==> config.mk <==
export PLATFORM = ihp-sg13g2
export DESIGN_NAME = mul_div_unit
export DESIGN_NICKNAME = d
export VERILOG_FILES = /design/src/rtl/mdu_pkg.sv /design/src/rtl/mdu_iter_step.sv /design/src/rtl/mul_div_unit.sv
export SDC_FILE = /design/constraint.sdc
export NUM_CORES = 1
export LEC_CHECK = 0
export ABC_AREA = 1
export ABC_CLOCK_PERIOD_IN_PS = 8800
export BUFFER_PORTS_ARGS = -buffer_cell sg13g2_buf_2
export CAP_MARGIN = 10
export CORE_ASPECT_RATIO = 2
export CORE_MARGIN = 25
export CORE_UTILIZATION = 30
export CTS_CLUSTER_DIAMETER = 30
export CTS_CLUSTER_SIZE = 5
export DETAILED_ROUTE_END_ITERATION = 12
export GPL_TIMING_DRIVEN = 0
export PLACE_DENSITY = 0.48
export SLEW_MARGIN = 20
export SYNTH_ARGS = -nofsm -noshare
export SYNTH_HDL_FRONTEND = slang
export SYNTH_SLANG_ARGS = --single-unit
==> constraint.sdc <==
create_clock -name clk -period 8.8 [get_ports clk]
set_clock_uncertainty 0.1 [all_clocks]
set_input_delay 0.44 -clock clk [delete_from_list [all_inputs] [get_ports clk]]
set_output_delay 0.44 -clock clk [all_outputs]
set_load 0.01 [all_outputs]
==> src/rtl/mdu_pkg.sv <==
// rtl/mdu_pkg.sv - shared encodings and constants for the multiply/divide unit
// Contents: op encodings, FSM state enum, datapath mode enum, iteration count.
package mdu_pkg;

    localparam logic [1:0] OP_MULT  = 2'b00;
    localparam logic [1:0] OP_MULTU = 2'b01;
    localparam logic [1:0] OP_DIV   = 2'b10;
    localparam logic [1:0] OP_DIVU  = 2'b11;

    // One iteration per operand bit; the counter runs ITER-1 down to 0.
    localparam int ITER = 32;

    typedef enum logic [1:0] {
        IDLE = 2'd0,
        RUN  = 2'd1,
        FIX  = 2'd2
    } state_t;

    typedef enum logic {
        MODE_MUL = 1'b0,
        MODE_DIV = 1'b1
    } mode_t;

endpackage

==> src/rtl/mdu_iter_step.sv <==
// rtl/mdu_iter_step.sv - one combinational shift-add / restoring-divide iteration
// Ports:
//   mode     - MODE_MUL: shift-add step, MODE_DIV: restoring divide step
//   acc      - 2*WIDTH accumulator {upper, lower}
//   opnd     - multiplicand (mul) or divisor (div) magnitude
//   acc_next - accumulator after this step (quotient bit slot left 0)
//   q_bit    - quotient bit produced by a divide step (0 in mul mode)
module mdu_iter_step
    import mdu_pkg::*;
#(
    parameter int WIDTH = 32
) (
    input  mode_t              mode,
    input  logic [2*WIDTH-1:0] acc,
    input  logic [WIDTH-1:0]   opnd,
    output logic [2*WIDTH-1:0] acc_next,
    output logic               q_bit
);

    logic [WIDTH:0]   sum;
    logic [WIDTH:0]   shifted_rem;
    logic             ge;
    logic [WIDTH-1:0] rem_sub;

    always_comb begin
        acc_next    = '0;
        q_bit       = 1'b0;
        sum         = {1'b0, acc[2*WIDTH-1:WIDTH]} + {1'b0, opnd};
        // Partial remainder shifted left by one; it can need WIDTH+1 bits
        // because the previous remainder is only bounded by the divisor.
        shifted_rem = acc[2*WIDTH-1:WIDTH-1];
        ge          = shifted_rem >= {1'b0, opnd};
        rem_sub     = acc[2*WIDTH-2:WIDTH-1] - opnd;

        if (mode == MODE_DIV) begin
            if (ge) begin
                q_bit    = 1'b1;
                acc_next = {rem_sub, acc[WIDTH-2:0], 1'b0};
            end else begin
                acc_next = {acc[2*WIDTH-2:0], 1'b0};
            end
        end else begin
            // Multiplier sits in the low half and is consumed LSB first.
            if (acc[0]) begin
                acc_next = {sum, acc[WIDTH-1:1]};
            end else begin
                acc_next = {1'b0, acc[2*WIDTH-1:1]};
            end
        end
    end

endmodule

==> src/rtl/mul_div_unit.sv <==
// rtl/mul_div_unit.sv - iterative MULT/MULTU/DIV/DIVU unit with HI/LO registers
// Ports:
//   clk, rst      - clock, asynchronous active-high reset
//   start, op     - launch (sampled in IDLE only), op select 00/01/10/11
//   a, b          - rs / rt operands
//   hi_we, lo_we  - MTHI / MTLO write enables (IDLE only), data on wd
//   busy, done    - operation in flight, one-cycle result pulse
//   hi, lo        - HI / LO registers
module mul_div_unit
    import mdu_pkg::*;
#(
    parameter int WIDTH = 32
) (
    input  logic             clk,
    input  logic             rst,
    input  logic             start,
    input  logic [1:0]       op,
    input  logic [WIDTH-1:0] a,
    input  logic [WIDTH-1:0] b,
    input  logic             hi_we,
    input  logic             lo_we,
    input  logic [WIDTH-1:0] wd,
    output logic             busy,
    output logic             done,
    output logic [WIDTH-1:0] hi,
    output logic [WIDTH-1:0] lo
);

    localparam int CW = $clog2(ITER);

    state_t             state;
    logic [CW-1:0]      cnt;
    logic [2*WIDTH-1:0] acc;
    logic [WIDTH-1:0]   opnd;
    mode_t              mode;
    logic               neg_res;
    logic               neg_rem;
    logic               div_zero;

    logic               is_signed;
    logic               a_neg;
    logic               b_neg;
    logic [WIDTH-1:0]   a_mag;
    logic [WIDTH-1:0]   b_mag;
    logic [2*WIDTH-1:0] step_acc;
    logic               step_q;
    logic [2*WIDTH-1:0] prod_fix;

    always_comb begin
        is_signed = (op == OP_MULT) || (op == OP_DIV);
        a_neg     = is_signed & a[WIDTH-1];
        b_neg     = is_signed & b[WIDTH-1];
        a_mag     = a_neg ? (~a + 1'b1) : a;
        b_mag     = b_neg ? (~b + 1'b1) : b;
        prod_fix  = neg_res ? (~acc + 1'b1) : acc;
    end

    mdu_iter_step #(.WIDTH(WIDTH)) u_step (
        .mode     (mode),
        .acc      (acc),
        .opnd     (opnd),
        .acc_next (step_acc),
        .q_bit    (step_q)
    );

    always_ff @(posedge clk or posedge rst) begin
        if (rst) begin
            state    <= IDLE;
            cnt      <= '0;
            acc      <= '0;
            opnd     <= '0;
            mode     <= MODE_MUL;
            neg_res  <= 1'b0;
            neg_rem  <= 1'b0;
            div_zero <= 1'b0;
            busy     <= 1'b0;
            done     <= 1'b0;
            hi       <= '0;
            lo       <= '0;
        end else begin
            done <= 1'b0;
            case (state)
                IDLE: begin
                    if (hi_we) hi <= wd;
                    if (lo_we) lo <= wd;
                    if (start) begin
                        state    <= RUN;
                        busy     <= 1'b1;
                        cnt      <= CW'(ITER - 1);
                        acc      <= {{WIDTH{1'b0}}, a_mag};
                        opnd     <= b_mag;
                        mode     <= op[1] ? MODE_DIV : MODE_MUL;
                        neg_res  <= a_neg ^ b_neg;
                        neg_rem  <= a_neg;
                        div_zero <= (b == '0);
                    end
                end
                RUN: begin
                    acc <= step_acc | {{(2*WIDTH-1){1'b0}}, step_q};
                    cnt <= cnt - 1'b1;
                    if (cnt == '0) state <= FIX;
                end
                FIX: begin
                    if (mode == MODE_MUL) begin
                        {hi, lo} <= prod_fix;
                    end else begin
                        // Divide by zero leaves |a| as the remainder; restoring
                        // its sign yields HI = a, and LO is forced to all ones.
                        if (div_zero)     lo <= '1;
                        else if (neg_res) lo <= ~acc[WIDTH-1:0] + 1'b1;
                        else              lo <= acc[WIDTH-1:0];
                        hi <= neg_rem ? (~acc[2*WIDTH-1:WIDTH] + 1'b1) : acc[2*WIDTH-1:WIDTH];
                    end
                    state <= IDLE;
                    busy  <= 1'b0;
                    done  <= 1'b1;
                end
                default: begin
                    state <= IDLE;
                    busy  <= 1'b0;
                end
            endcase
        end
    end

endmodule

Word-level counts from Yosys, hierarchy flattened
Cells that the tools add are included.

storage, ports and cells
  bits in registers = 173
  logic and storage cells = 79

cells by class
  equal/unequal tests = 7
  order comparisons = 1
  add/sub/neg operators = 8
  bitwise operators = 10
  muxes and demuxes = 28
  reductions and logical operators = 13

operators by type and width
  kind                                               number
  two-way mux 64 bit                                 5
  two-way mux 32 bit                                 9
  adder 32 x 1 -> 32 bit (second input constant)     4
  NOT 32 bit                                         4
  case mux 32 bit (2 select lines)                   2
  case mux 64 bit (2 select lines)                   1
  adder 64 x 1 -> 64 bit (second input constant)     1
  NOT 64 bit                                         1
  bitwise OR 64 x 1 -> 64 bit                        1
  adder 32 x 32 -> 33 bit                            1
  greater-or-equal comparator 33 x 32 -> 1 bit       1
  zero test 32 bit                                   1
  subtractor 32 bit                                  1
  AND reduction 2 bit                                6
  case mux 5 bit (2 select lines)                    1
  inequality test 2 bit (second input constant)      4
  zero test 5 bit                                    1
  two-way mux 1 bit                                  5
  two-way mux 5 bit                                  1
  subtractor 5 x 1 -> 5 bit (second input constant)  1
  equality test 2 bit (second input constant)        2
  zero test 2 bit                                    2
  two-way mux 2 bit                                  2
  case mux 2 bit (2 select lines)                    1
  7 further kinds                                    9

Logic depth before layout (Yosys ltp)
Gate-level depths: netlist of the first run.

  word-level depth = 6
  mapped depth = 44
  gate-level depth less buffers = 43

Hierarchy
A second synthesis of the first run with hierarchy kept.

second synthesis, totals
  cell total of the unflattened synthesis = 2233
  area total of the unflattened synthesis = 26097.0 um2

modules (own cells, without submodules)
  module         sequential area each (um2)  times used  area each (um2)  cells an instance
  mul_div_unit   8475.1                      1           18636.7          1356
  mdu_iter_step  0.0                         1           7460.2           877

Worst setup path after synthesis of the first run
OpenSTA, ideal clock, no wires.

  path type = input-to-reg
  start point = in a[0]
  end point = reg acc[31]
  required time = 8.573 ns
  path buffers = 0
  slack = 5.331 ns
  arrival time = 3.241 ns
  stages = 43
  path through = nor2_2 nand3b_1 nor2_1 inv_2 nor2_1 inv_2 nor2_2 nand3b_1 nor2_1 inv_2 nor2_1 inv_2 nor2_2 nand2_2 nor2_1 inv_2 nor2_1 inv_2 [... 7 more ...] inv_1 nor2_1 inv_2 nor2_2 nand2_1 nor2_1 inv_2 nor2_1 inv_2 nor2_1 inv_2 nor2_2 nand2_2 nor2_1 nand2_2 o21ai_1 nand3_1 a22oi_1

on the way
  cells in the longest elaborated chain, start to end = 5

RTL lines
  item                              line                text
  start, declared                   mul_div_unit.sv:18  input logic [WIDTH-1:0] a,
  NOT 32 bit                        mul_div_unit.sv:53  a_mag = a_neg ? (~a + 1'b1) : a;
  adder 32 x 1 -> 32 bit            mul_div_unit.sv:53
  two-way mux 32 bit                mul_div_unit.sv:53
  two-way mux 64 bit                mul_div_unit.sv:86  if (start) begin
  case mux 64 bit (2 select lines)  mul_div_unit.sv:82  case (state)
  end signal, assigned              mul_div_unit.sv:90  acc <= {{WIDTH{1'b0}}, a_mag};
  end signal, assigned              mul_div_unit.sv:99  acc <= step_acc | {{(2*WIDTH-1){1'b0}}, step_q};
  end, declared                     mul_div_unit.sv:33  logic [2*WIDTH-1:0] acc;

Every way passes these cells. The select of a mux whose other input is x is not followed.
A chain may end at the register's enable or synchronous reset.

Worst setup path after layout of the first run
  start point = reg acc[34]
  end point = reg acc[43]

on the way
  cells in the longest elaborated chain, start to end = 5
  elaborated cells between the ends (all ways) = 8

RTL lines
  item                                             line                                      text
  adder 32 x 32 -> 33 bit (tied with other cells)  mdu_iter_step.sv:28                       sum = {1'b0, acc[2*WIDTH-1:WIDTH]} + {1'b0, opnd};
  two-way mux 64 bit, on equally long branches     mdu_iter_step.sv:44, mdu_iter_step.sv:36
  two-way mux 64 bit (*)                           mdu_iter_step.sv:35                       if (mode == MODE_DIV) begin
  bitwise OR 64 x 1 -> 64 bit (*)                  mul_div_unit.sv:99
  case mux 64 bit (2 select lines) (*)             mul_div_unit.sv:82

Every way passes the cells marked *; elsewhere a longest branch is shown, timed or not.

==> results by group, run 1 <==
Critical path
  – Crit Path Max Fanout: 8
  – Slowest library cell on the worst path: buf_1
  – Critical Path RT: 8.88 ns
  – Top cell by count, worst path: nand2_1
  – Crit start category: flip-flop
  – WP data arrival: 4.72 ns
  – Largest stage delay on the critical path: 0.30 ns
  – CP endpoint kind: flip-flop
  – R2r setup slk: 4.16 ns
  – CP Class: flip-flop to flip-flop
  – Worst r2r src: acc[34]
  – Reg-to-Reg End: acc[43]
  – Worst r2r path cells: 41

Cells and area
  – Area grow syn2layout: 18.9%
  – Reg area: 8480 um^2
  – FILL cells: 5837
  – Non-filler cells, final: 2588
  – Footprint of the multi-input gates: 14500 um^2
  – # nets final: 2680
  – Final Instance Area: 30500 um^2
  – Ant. Diodes: 0
  – Share of cells above drive strength 1: 11.5%

Clocking
  – Cts repair resizes: 0
  – CTS tree: built
  – H-Tree Depth: 5
  – Worst-Skew Late Latency: 0.30 ns
  – Clk buf depth: 3
  – Total clock sinks: 173
  – CTS clock-pin slew for the worst setup and hold paths: 0.02 ns
  – CTS Buf Count: 49
  – Hold_buf cts: 0
  – # Post-CTS Setup Buffers: 0
  – Clock Tree Root: buf_16

Min path
  – Hold Path Class: flip-flop to flip-flop
  – Hold Crit Endpoint: lo[10]
  – Cells on Worst Hold Path: 2
  – Hold Crit Start: lo[10]

Timing
  – TNS Setup: 0 ns
  – RSZ-0062 raised after global routing: no
  – Least-Margin Pin Slew: 0.622 ns
  – Max-fanout violation count: 1
  – Hold Violations, Final: 0
  – Slew Viols, Final: 0
  – Crit share post-route: 52.7%
  – Fmax: 0.216 GHz
  – Crit path time final: 4.64 ns
  – Final setup viols: 0
  – Slew HR: 75.2%

Die
  – Width of the die: 257 um
  – Row count: 109
  – Die height: 464 um
  – Die Area: 119000 um^2
  – Core box area: 85000 um^2
  – Initial Utilization: 30.2%
  – Num ports: 169
  – N_taps: 0

Status
  – Outcome: complete, but fails checks
  – Failing checks: max-fanout violations

Power
  – Total power: 5.88 mW
  – Maximum vdd drop: 5.47 mV
  – P_leak: 3520 nW
  – Pwr/cell area: 193 nW/um^2

Detailed routing
  – Final antenna-violating net count: 0
  – Routed wire length: 99000 um
  – DRC violation count after routing: 0
  – Vias: 17000
  – Pre-antenna DRT Iters: 5
  – Vias per cell: 6.58
  – WL per Instance: 38.3 um
  – Number of DRC markers in iteration 0: 1557

Yosys
  – YS warnings: 1
  – Mean Syn Cell Area: 11.6 um^2
  – Seq/Total Area, Yosys: 33.0%
  – Mapped Area: 25700 um^2
  – Net Count, Synth: 2319
  – #FFs+latches synth: 173
  – Top FF cell, synth: dfrbpq_1
  – Cells after Synth: 2216
  – Yosys cell types: 32

Place
  – Post-DP HPWL: 84200 um
  – Dpl cells: 2526
  – Final Wtd Congestion: 0.529
  – DP Area: 28300 um^2
  – Port bufs: 168

Run
  – Number of max-cap violations: 0

Global routing
  – Total GRT Usage: 10.9%
  – Final global-route overflow total: 0
  – Largest net degree at the start of global routing: 17
  – Initial antenna violation count: 0
  – First-pass GRT wire length: 137000 um
  – Vias in the first global route: 15900
## worst max-delay path by stage
stage | startpoint | end | slack (ns) | cells after the start
final | acc[34] | acc[43] | 4.16 | 41
after global routing | acc[34] | acc[43] | 3.56 | 41
after CTS | acc[34] | acc[43] | 4.17 | 41
after detailed placement | acc[34] | acc[43] | 4.20 | 41
after global placement | rst | hi[17] | 3.26 | 2
after floorplan | rst | acc[0] | 5.11 | 1
## per-stage QoR
stage               worst slack, ns  hold slack (ns)  util [%]
floorplan                      5.11            0.161         -
finish                         4.16            0.196      35.9
CTS                            4.17            0.177      35.9
global route                   3.56            0.174      35.9
detailed placement             4.20            0.184      33.2
global placement               3.26            0.177      32.0
## state kept, by name, summed over array words and instances (netlist names)
| signal | cells |
|---|---|
| cnt | 5 |
| hi | 32 |
| neg_rem | 1 |
| opnd | 32 |
| div_zero | 1 |
| state | 2 |
| done | 1 |
| acc | 64 |
| mode | 1 |
| neg_res | 1 |
| lo | 32 |
| busy | 1 |
## per-layer routing
layer | track usage (%) | vias to the layer above | wire length [um]
Metal4 | 3.46 | 9 | 14000
Metal1 | - | 8085 | -
Metal5 | 0 | - | 46
Metal2 | 28.4 | 8023 | 50100
Metal3 | 13.5 | 900 | 34900
## Yosys cell counts, types with 18 or more instances
master    count  share of area [%]
a21oi_1     216                7.6
a22oi_1      66                2.8
buf_1       158                4.5
dfrbpq_1    173                 33
inv_1       217                4.6
inv_2        24               0.68
nand2_1     507                 14
nand2b_1     24               0.85
nand3_1     190                6.7
nand3b_1     38                1.9
nor2_1      141                4.0
nor2_2       20               0.85
nor2b_1      76                2.7
nor3_1       18               0.64
o21ai_1     186                6.6
xnor2_1      61                3.4
xor2_1       26                1.5
## power breakdown
group / switching (mW) / internal [mW] / total, mW
Combinational: 1.98 / 1.02 / 2.99
Clock: 0.342 / 0.811 / 1.16
Sequential: 0.116 / 1.61 / 1.73
## layout by cell type, fill, tap and decap left out, drive strengths merged, types with 38 or more instances in the layout
cell type,Yosys,final
nand3b,38,38
inv,243,256
nand2,521,521
o21ai,186,186
a21oi,219,219
buf,172,531
nor2b,76,76
xnor2,61,61
nand3,190,190
dfrbpq,173,173
nor2,161,161
a22oi,66,66
## worst max-delay path: cells and delay by family, from the launching register on
family	cells	cell delay, ns
AOI/OAI and AO/OA	1	0.26
DFF	1	0.16
and+or+nand+nor	35	3.11
buffers and inverters	5	0.87
## cells by family after synthesis
| group | Yosys count | share of synthesized area (%) |
|---|---|---|
| AND/OR/NAND/NOR | 1057 | 33.8 |
| AO/OA/AOI/OAI | 484 | 17.8 |
| buffers and inverters | 415 | 10.5 |
| flip-flops | 173 | 33.0 |
| XOR/XNOR | 87 | 4.91 |
## layout make-up
| cell class | instances | area share (%) |
|---|---|---|
| inverter | 243 | 4.51 |
| multi-input combinational | 1628 | 47.5 |
| timing repair buffer | 310 | 8.36 |
| sequential | 173 | 27.7 |
| clock buffer | 49 | 7.28 |
| clock inverter | 13 | 0.232 |
| buffer | 172 | 4.36 |
Note: power is estimated with default switching activity, not from simulation.
==> run 2, diff against run 1 <==
Settings changed: ABC_AREA 1 to 0, ABC_CLOCK_PERIOD_IN_PS 8800 to 4150, PLACE_DENSITY 0.48 to 0.5.
Clock period 8.8 ns to 4.15 ns, I/O delays scaled along.
==> run 2 against run 1 <==
Via count decreased by 2.7%. The run still ends with max-fanout violations unresolved. Critical endpoint is now acc[39]. Cell count decreased by 5.7%. Utilization increased by 0.36 points. Sequential share of layout area decreased by 1.3 points. First-iteration DRC count decreased by 3.7%. Die area increased by 3.9%.
==> results by group, run 2 <==
Status
  – Outcome: complete, but fails checks
  – Failing checks: max-fanout violations

Global routing
  – Vias in the first global route: 15400 (-3.0%)
  – Total GRT Usage: 9.88% (-0.99 points)
  – Initial antenna violation count: 1 (+1)
  – Largest net degree at the start of global routing: 17 (unchanged)
  – First-pass GRT wire length: 132000 um (-3.5%)
  – Final global-route overflow total: 0 (unchanged)

Cells and area
  – Most frequent cells in the layout: buf_1 (352), o21ai_1 (281), nand2_1 (240), buf_2 (197), dfrbpq_1 (173)
  – Final core utilization: 36.3% (+0.36 points)
  – Non-filler cells, final: 2440 (-5.7%)
  – Commonest non-fill, non-tap cell in the layout: buf_1
  – Share of cells above drive strength 1: 12.2% (+0.66 points)
  – Footprint of the multi-input gates: 15800 um^2 (+8.9%)
  – FILL cells: 5922 (+1.5%)
  – Largest register FFs: 64 (unchanged)
  – Top reg by flops: acc
  – Area grow syn2layout: 19.4%
  – Reg area: 8480 um^2 (unchanged)
  – # nets final: 2532 (-5.5%)
  – Ant. Diodes: 0 (unchanged)
  – Final Instance Area: 32100 um^2 (+5.0%)

Critical path
  – R2r setup slk: 0.52 ns (-3.65 ns)
  – CP Class: flip-flop to flip-flop
  – Worst r2r src: opnd[5]
  – Critical Path RT: 4.21 ns (-4.67 ns)
  – WP data arrival: 3.69 ns (-1.03 ns)
  – CP endpoint kind: flip-flop
  – Crit Path Max Fanout: 8 (unchanged)
  – Crit start category: flip-flop
  – Crit path launch: opnd[5]

Place
  – Port bufs: 159 (-5.4%)
  – Dpl cells: 2360 (-6.6%)
  – Worst slack, placed: 0.458 ns (-3.74 ns)
  – Final Wtd Congestion: 0.541 (+2.2%)
  – DP Area: 29500 um^2 (+4.4%)
  – Post-DP HPWL: 80300 um (-4.6%)

Die
  – Width of the die: 262 um (+1.8%)
  – N_taps: 0 (unchanged)
  – Die Area: 124000 um^2 (+3.9%)
  – Core box area: 88400 um^2 (+4.0%)
  – Initial Utilization: 30.4% (+0.17 points)
  – Row count: 111 (+1.8%)
  – Die height: 473 um (+2.0%)
  – Num ports: 169 (unchanged)

Detailed routing
  – Final antenna-violating net count: 0 (unchanged)
  – Pre-antenna DRT Iters: 5 (unchanged)
  – WL per Instance: 38.7 um (+1.2%)
  – Vias: 16600 (-2.7%)
  – DRC violation count after routing: 0 (unchanged)
  – Routed wire length: 94500 um (-4.6%)
  – Number of DRC markers in iteration 0: 1499 (-3.7%)
  – Vias per cell: 6.79 (+3.2%)

Clocking
  – H-Tree Depth: 5 (unchanged)
  – Clock Tree Root: buf_16
  – CTS Buf Count: 49 (unchanged)
  – CTS tree: built
  – Clk buf depth: 3 (unchanged)
  – Worst-Skew Late Latency: 0.30 ns (about the same)
  – Total clock sinks: 173 (unchanged)
  – # Post-CTS Setup Buffers: 0 (unchanged)
  – CTS clock-pin slew for the worst setup and hold paths: 0.02 ns (about the same)

Power
  – Total power: 13.4 mW (+130%)
  – P_leak: 3670 nW (+4.4%)
  – Pwr/cell area: 419 nW/um^2 (+120%)
  – Maximum vdd drop: 17.5 mV (+220%)

Yosys
  – YS warnings: 1 (unchanged)
  – Share of the synthesized area in the top cell type: 31.5% (-1.4 points)
  – Yosys cell types: 34 (+6.3%)
  – Area leader, netlist: dfrbpq_1
  – Net Count, Synth: 2142 (-7.6%)
  – Cells after Synth: 2039 (-8.0%)
  – Seq/Total Area, Yosys: 31.5% (-1.4 points)
  – Mean Syn Cell Area: 13.2 um^2 (+14%)
  – #FFs+latches synth: 173 (unchanged)
  – Mapped Area: 26900 um^2 (+4.6%)
  – Cell with the most instances after synthesis: o21ai_1
  – Most frequent cells after synthesis: o21ai_1 (281), nand2_1 (240), buf_1 (190), dfrbpq_1 (173), nor2_1 (152)
  – Largest cells by area after synthesis: dfrbpq_1 (32%), o21ai_1 (9.5%), xnor2_1 (8.0%), nand2_1 (6.5%), buf_1 (5.1%)
  – Top FF cell, synth: dfrbpq_1

Run
  – Number of max-cap violations: 0 (unchanged)

Timing
  – Crit path time final: 3.63 ns (-1.00 ns)
  – Fmax: 0.275 GHz (+28%)
  – Post-route worst setup slack: 0.516 ns (-3.65 ns)
  – Hold Violations, Final: 0 (unchanged)
  – Least-Margin Pin Slew: 0.658 ns (+0.0353 ns)
  – Final setup viols: 0 (unchanged)
  – Crit share post-route: 87.6% (+35 points)
  – Min Hold Slack: 0.0525 ns (-0.144 ns)
  – Slew Viols, Final: 0 (unchanged)
  – TNS Setup: 0 ns (unchanged)
  – Max-fanout violation count: 1 (unchanged)
  – Slew HR: 73.8% (-1.4 points)
  – RSZ-0062 raised after global routing: no

Min path
  – Hold Path Class: input port to flip-flop
  – Hold Crit Start: b[8]
==> run 2: cell types whose count changed after synthesis, sizes merged, moves of 42 or more <==
cell,delta
buf,+88
inv,-182
nand2b,+61
nand2,-278
mux2,+56
nor3,+42
xnor2,+88
a21oi,-132
xor2,+51
nand3,-136
o21ai,+95
==> run 2: routing by layer <==
metal,up-vias,GRT usage [%],routed length [um]
Metal5,-,0,32
Metal4,10,2.87,12000
Metal3,922,11.0,30800
Metal2,7850,27.8,51700
Metal1,7781,-,-
==> run 2: power by group <==
group          internal [mW]  switching, mW
logic                   2.90           4.52
registers               3.41          0.198
clock network           1.72          0.699
total                   8.02           5.42
==> run 2: path summary, 6_finish.rpt <==
path                       cells after the start      end
setup / recovery                              21  acc[39]
hold / removal                                 3  opnd[8]
setup reg to reg                              21  acc[39]
hold reg to reg                                1   cnt[3]
max in group asynchronous                      6   hi[10]
min in group asynchronous                      3  acc[52]
==> run 2: cells by family (layout without fill, tap and decap cells) <==
kind of cell / after synthesis / in the layout / share of synthesized area [%]
xor gates and xnor gates: 226 / 226 / 12.2
and+or+nand+nor: 763 / 763 / 24.6
AOI/OAI and AO/OA: 500 / 500 / 18.2
DFF: 173 / 173 / 31.5
muxes: 56 / 56 / 3.78
buffers and inverters: 321 / 722 / 9.62
==> run 2: cell type report <==
class / instances / share of cell area, %
flip-flops and latches: 173 / 26.4
clock buffers: 49 / 6.93
repair buffers: 339 / 9.08
multi-input cells: 1545 / 49.3
plain buffers: 260 / 7.02
clock inverters: 13 / 0.221
inverters: 61 / 1.04
==> run 2: critical path, stage by stage, from the launching register on <==
cell      delay [ns]
dfrbpq_1        0.17
buf_4           0.09
buf_1           0.18
nor2b_1         0.10
nor4_1          0.24
nor3_1          0.11
a221oi_1        0.42
nor3_1          0.18
o21ai_1         0.14
buf_2           0.14
nand3_1         0.11
and3_1          0.11
a221oi_1        0.10
buf_4           0.15
buf_1           0.24
or2_1           0.17
buf_8           0.08
buf_8           0.07
buf_1           0.25
nor2_1          0.11
xnor2_1         0.11
o21ai_1         0.12
==> run 2: what timing repair did <==
action	in CTS	in global routing
hold buffers	17	1
resized for setup	0	0
hold endpoints to repair	17	1
==> run 3, diff against run 2 <==
Settings changed: CTS_BUF_LIST from default to sg13g2_buf_2, PLACE_DENSITY 0.5 to 0.49, SYNTH_HIERARCHICAL from default to 1.
==> run 3 against run 2 <==
Non-clock buffer count is 91 higher. Cell count is 9.9% higher. Largest cell class unchanged. Synthesized cell count increased by 5.3%. Combinational power hardly changed. Die area rose by 4.1%. Sequential share of layout area shrank 1.2 points. The run still ends with max-fanout violations unresolved. Sequential power is 8.3% higher. First-iteration DRC count up 16%. Clock power shrank 71%.
==> results by group, run 3 <==
Die
  – N_taps: 0 (unchanged)
  – Initial Utilization: 30.3% (-0.13 points)
  – Row count: 114 (+2.7%)
  – Die Area: 129000 um^2 (+4.1%)
  – Num ports: 169 (unchanged)
  – Core box area: 93100 um^2 (+5.3%)
  – Width of the die: 267 um (+1.9%)
  – Die height: 483 um (+2.1%)

Timing
  – Slew HR: 78.8% (+5.0 points)
  – Least-Margin Pin Slew: 0.533 ns (-0.125 ns)
  – Post-route worst setup slack: 0.259 ns (-0.257 ns)
  – Crit path time final: 3.89 ns (+0.257 ns)
  – Fmax: 0.257 GHz (-6.6%)
  – Hold Violations, Final: 0 (unchanged)
  – Crit share post-route: 93.7% (+6.2 points)
  – RSZ-0062 raised after global routing: no
  – Slew Viols, Final: 0 (unchanged)
  – Final setup viols: 0 (unchanged)
  – Max-fanout violation count: 1 (unchanged)

Global routing
  – Largest net degree at the start of global routing: 17 (unchanged)
  – Vias in the first global route: 17400 (+13%)
  – First-pass GRT wire length: 142000 um (+7.8%)
  – Final global-route overflow total: 0 (unchanged)
  – Initial antenna violation count: 0 (-1)
  – Total GRT Usage: 9.98% (+0.095 points)

Yosys
  – Cells after Synth: 2147 (+5.3%)
  – Mean Syn Cell Area: 13.1 um^2 (-0.44%)
  – YS warnings: 4 (+3)
  – Top FF cell, synth: dfrbpq_1
  – Mapped Area: 28200 um^2 (+4.8%)
  – Area leader, netlist: dfrbpq_1
  – Net Count, Synth: 2250 (+5.0%)
  – Share of the synthesized area in the top cell type: 30.1% (-1.5 points)
  – #FFs+latches synth: 173 (unchanged)
  – Most frequent cells after synthesis: o21ai_1 (212), nand2_1 (186), dfrbpq_1 (173), buf_1 (168), nor2_1 (168)
  – Largest cells by area after synthesis: dfrbpq_1 (30%), o21ai_1 (6.8%), xnor2_1 (6.1%), nand2_1 (4.8%), buf_1 (4.3%)
  – Seq/Total Area, Yosys: 30.1% (-1.5 points)
  – Cell with the most instances after synthesis: o21ai_1
  – Yosys cell types: 37 (+8.8%)

Power
  – P_leak: 3850 nW (+4.8%)
  – Total power: 12.0 mW (-11%)
  – Pwr/cell area: 357 nW/um^2 (-15%)
  – Maximum vdd drop: 8.12 mV (-54%)

Place
  – Final Wtd Congestion: 0.539 (-0.35%)
  – Port bufs: 167 (+5.0%)
  – Worst slack, placed: 0.128 ns (-0.330 ns)
  – Post-DP HPWL: 85500 um (+6.5%)

Detailed routing
  – Final antenna-violating net count: 0 (unchanged)
  – Routed wire length: 100000 um (+6.3%)
  – Metal2 Wirelength: 52900 um (+2.4%)
  – Number of DRC markers in iteration 0: 1736 (+16%)
  – Pre-antenna DRT Iters: 7 (+2)
  – Vias: 18700 (+13%)
  – DRC violation count after routing: 0 (unchanged)
  – Metal4 WL: 13700 um (+14%)
  – WL per Instance: 37.5 um (-3.2%)
  – Routed wl Metal3: 33800 um (+9.8%)
  – Vias per cell: 6.96 (+2.6%)

Run
  – Number of max-cap violations: 0 (unchanged)

Critical path
  – R2r setup slk: 0.26 ns (-0.26 ns)
  – CP Class: flip-flop to flip-flop
  – Largest stage delay on the critical path: 0.33 ns (-0.09 ns)
  – Stages on the worst setup path: 22 (+4.8%)
  – Slowest library cell on the worst path: o21ai_1
  – Delay-heaviest family, CP: buffers and inverters
  – WP data arrival: 4.19 ns (+0.50 ns)
  – Critical-path cell list: buf_1 -> inv_1 -> a21oi_1 -> a21o_1 -> buf_2 -> o21ai_1 -> a21oi_2 -> nor3_2 -> a221oi_1 -> or3_1 -> buf_4 -> a221oi_1 -> buf_2 -> o21ai_1 -> buf_4 -> buf_1 -> buf_2 -> buf_1 -> and2_1 -> nor3_1 -> or3_1 -> o21ai_1
  – Worst r2r path cells: 22 (+4.8%)
  – Reg-to-Reg End: acc[0]
  – Worst r2r src: acc[34]
  – Critical Path RT: 4.45 ns (+0.24 ns)
  – Worst Path Buf+Inv: 9 (+1)
  – Crit Path Max Fanout: 8 (unchanged)
  – CP endpoint kind: flip-flop
  – Crit start category: flip-flop

Cells and area
  – # nets final: 2773 (+9.5%)
  – Share of cells above drive strength 1: 11.2% (-1.0 points)
  – Largest register FFs: 64 (unchanged)
  – FILL cells: 6262 (+5.7%)
  – Commonest non-fill, non-tap cell in the layout: buf_1
  – Area grow syn2layout: 19.4% (about the same)
  – Top reg by flops: acc
  – Final core utilization: 36.1% (-0.14 points)
  – Ant. Diodes: 0 (unchanged)
  – Most frequent cells in the layout: buf_1 (337), buf_2 (248), o21ai_1 (212), nand2_1 (186), dfrbpq_1 (173)

Clocking
  – Clock Tree Root: buf_2
  – Total clock sinks: 173 (unchanged)
  – Clk buf depth: 3 (unchanged)
  – Worst-Skew Late Latency: 0.51 ns (+0.21 ns)
  – CTS Buf Count: 49 (unchanged)
  – CTS tree: built
  – CTS clock-pin slew for the worst setup and hold paths: 0.08 ns (+0.06 ns)
  – H-Tree Depth: 5 (unchanged)
  – Cts repair resizes: 0 (unchanged)

Status
  – Failing checks: max-fanout violations
  – Outcome: complete, but fails checks

Min path
  – Cells on Worst Hold Path: 6 (+3)
  – Hold Crit Endpoint: acc[8]
  – Hold Crit Start: start
  – Hold Path Class: input port to flip-flop
[run 3: cell count changes in the layout (fill, tap and decap cells not counted), sizes merged, moves of 36 or more]
cell | previous run | this run
dlygate4sd3 | 18 | 135
o21ai | 281 | 212
nor3 | 62 | 123
nand2 | 243 | 186
a21oi | 87 | 123
nor4 | 35 | 71
[run 3: worst reg2reg max path, stage by stage (launching register included)]
cell and delay, ns:
dfrbpq_1 0.26, buf_1 0.25, inv_1 0.19, a21oi_1 0.09, a21o_1 0.11, buf_2 0.10, o21ai_1 0.33, a21oi_2 0.16
nor3_2 0.22, a221oi_1 0.14, or3_1 0.18, buf_4 0.09, a221oi_1 0.16, buf_2 0.16, o21ai_1 0.11, buf_4 0.12
buf_1 0.20, buf_2 0.18, buf_1 0.24, and2_1 0.15, nor3_1 0.10, or3_1 0.11, o21ai_1 0.04
[run 3: where the power goes]
part           internal, mW  switching (mW)  total, mW
clock network         0.245           0.454      0.702
logic                  3.01            4.41       7.42
registers              3.38           0.522       3.90
total                  6.64            5.38       12.0
[run 3: layout make-up]
| cell class | count | area (um^2) | share of cell area (%) |
|---|---|---|---|
| plain buffers | 218 | 1890 | 5.61 |
| clock buffers | 49 | 445 | 1.32 |
| clock inverters | 13 | 70.8 | 0.210 |
| inverters | 96 | 523 | 1.55 |
| multi-input cells | 1660 | 17300 | 51.4 |
| flip-flops and latches | 173 | 8480 | 25.2 |
| repair buffers | 472 | 4960 | 14.7 |
[run 3: repair_timing]
item,in CTS,in global routing
hold endpoints to repair,129,0
hold buffers,135,0
setup endpoints to repair,0,13
setup buffers,0,2
[run 3: logic make-up (layout without fill, tap and decap cells)]
family                    count (synthesis)  in the layout  share of synthesized area (%)
muxes                                    57             57                           3.67
xor gates and xnor gates                176            176                           9.07
and+or+nand+nor                         933            933                           31.0
buffers and inverters                   314            848                           8.56
DFF                                     173            173                           30.1
AOI/OAI and AO/OA                       494            494                           17.6
[run 3: through the flow]
stage	setup TNS, ns	instances	hold slack, ns	instance area [um^2]
after floorplan	0	2147	0.160	28200
after global placement	-126.37	2314	0.171	29700
after detailed placement	0	2482	0.175	30900
after CTS	0	2679	0.0616	33600
after global routing	0	2681	0.0204	33600
final	0	2681	0.119	33600
[run 3: per-layer routing]
metal / up-vias / global-route usage (%) / share of wire, %
Metal1: 8702 / - / -
Metal2: 8903 / 27.4 / 53
Metal3: 1056 / 11.6 / 34
Metal4: 8 / 2.91 / 14
Metal5: - / 0 / 0.071
[run 3: how the worst max path moves through the flow]
stage / start / end
CTS: acc[34] / acc[0]
global placement: rst / hi[27]
floorplan: rst / acc[0]
global route: acc[34] / acc[0]
finish: acc[34] / acc[0]
detailed placement: acc[34] / acc[0]
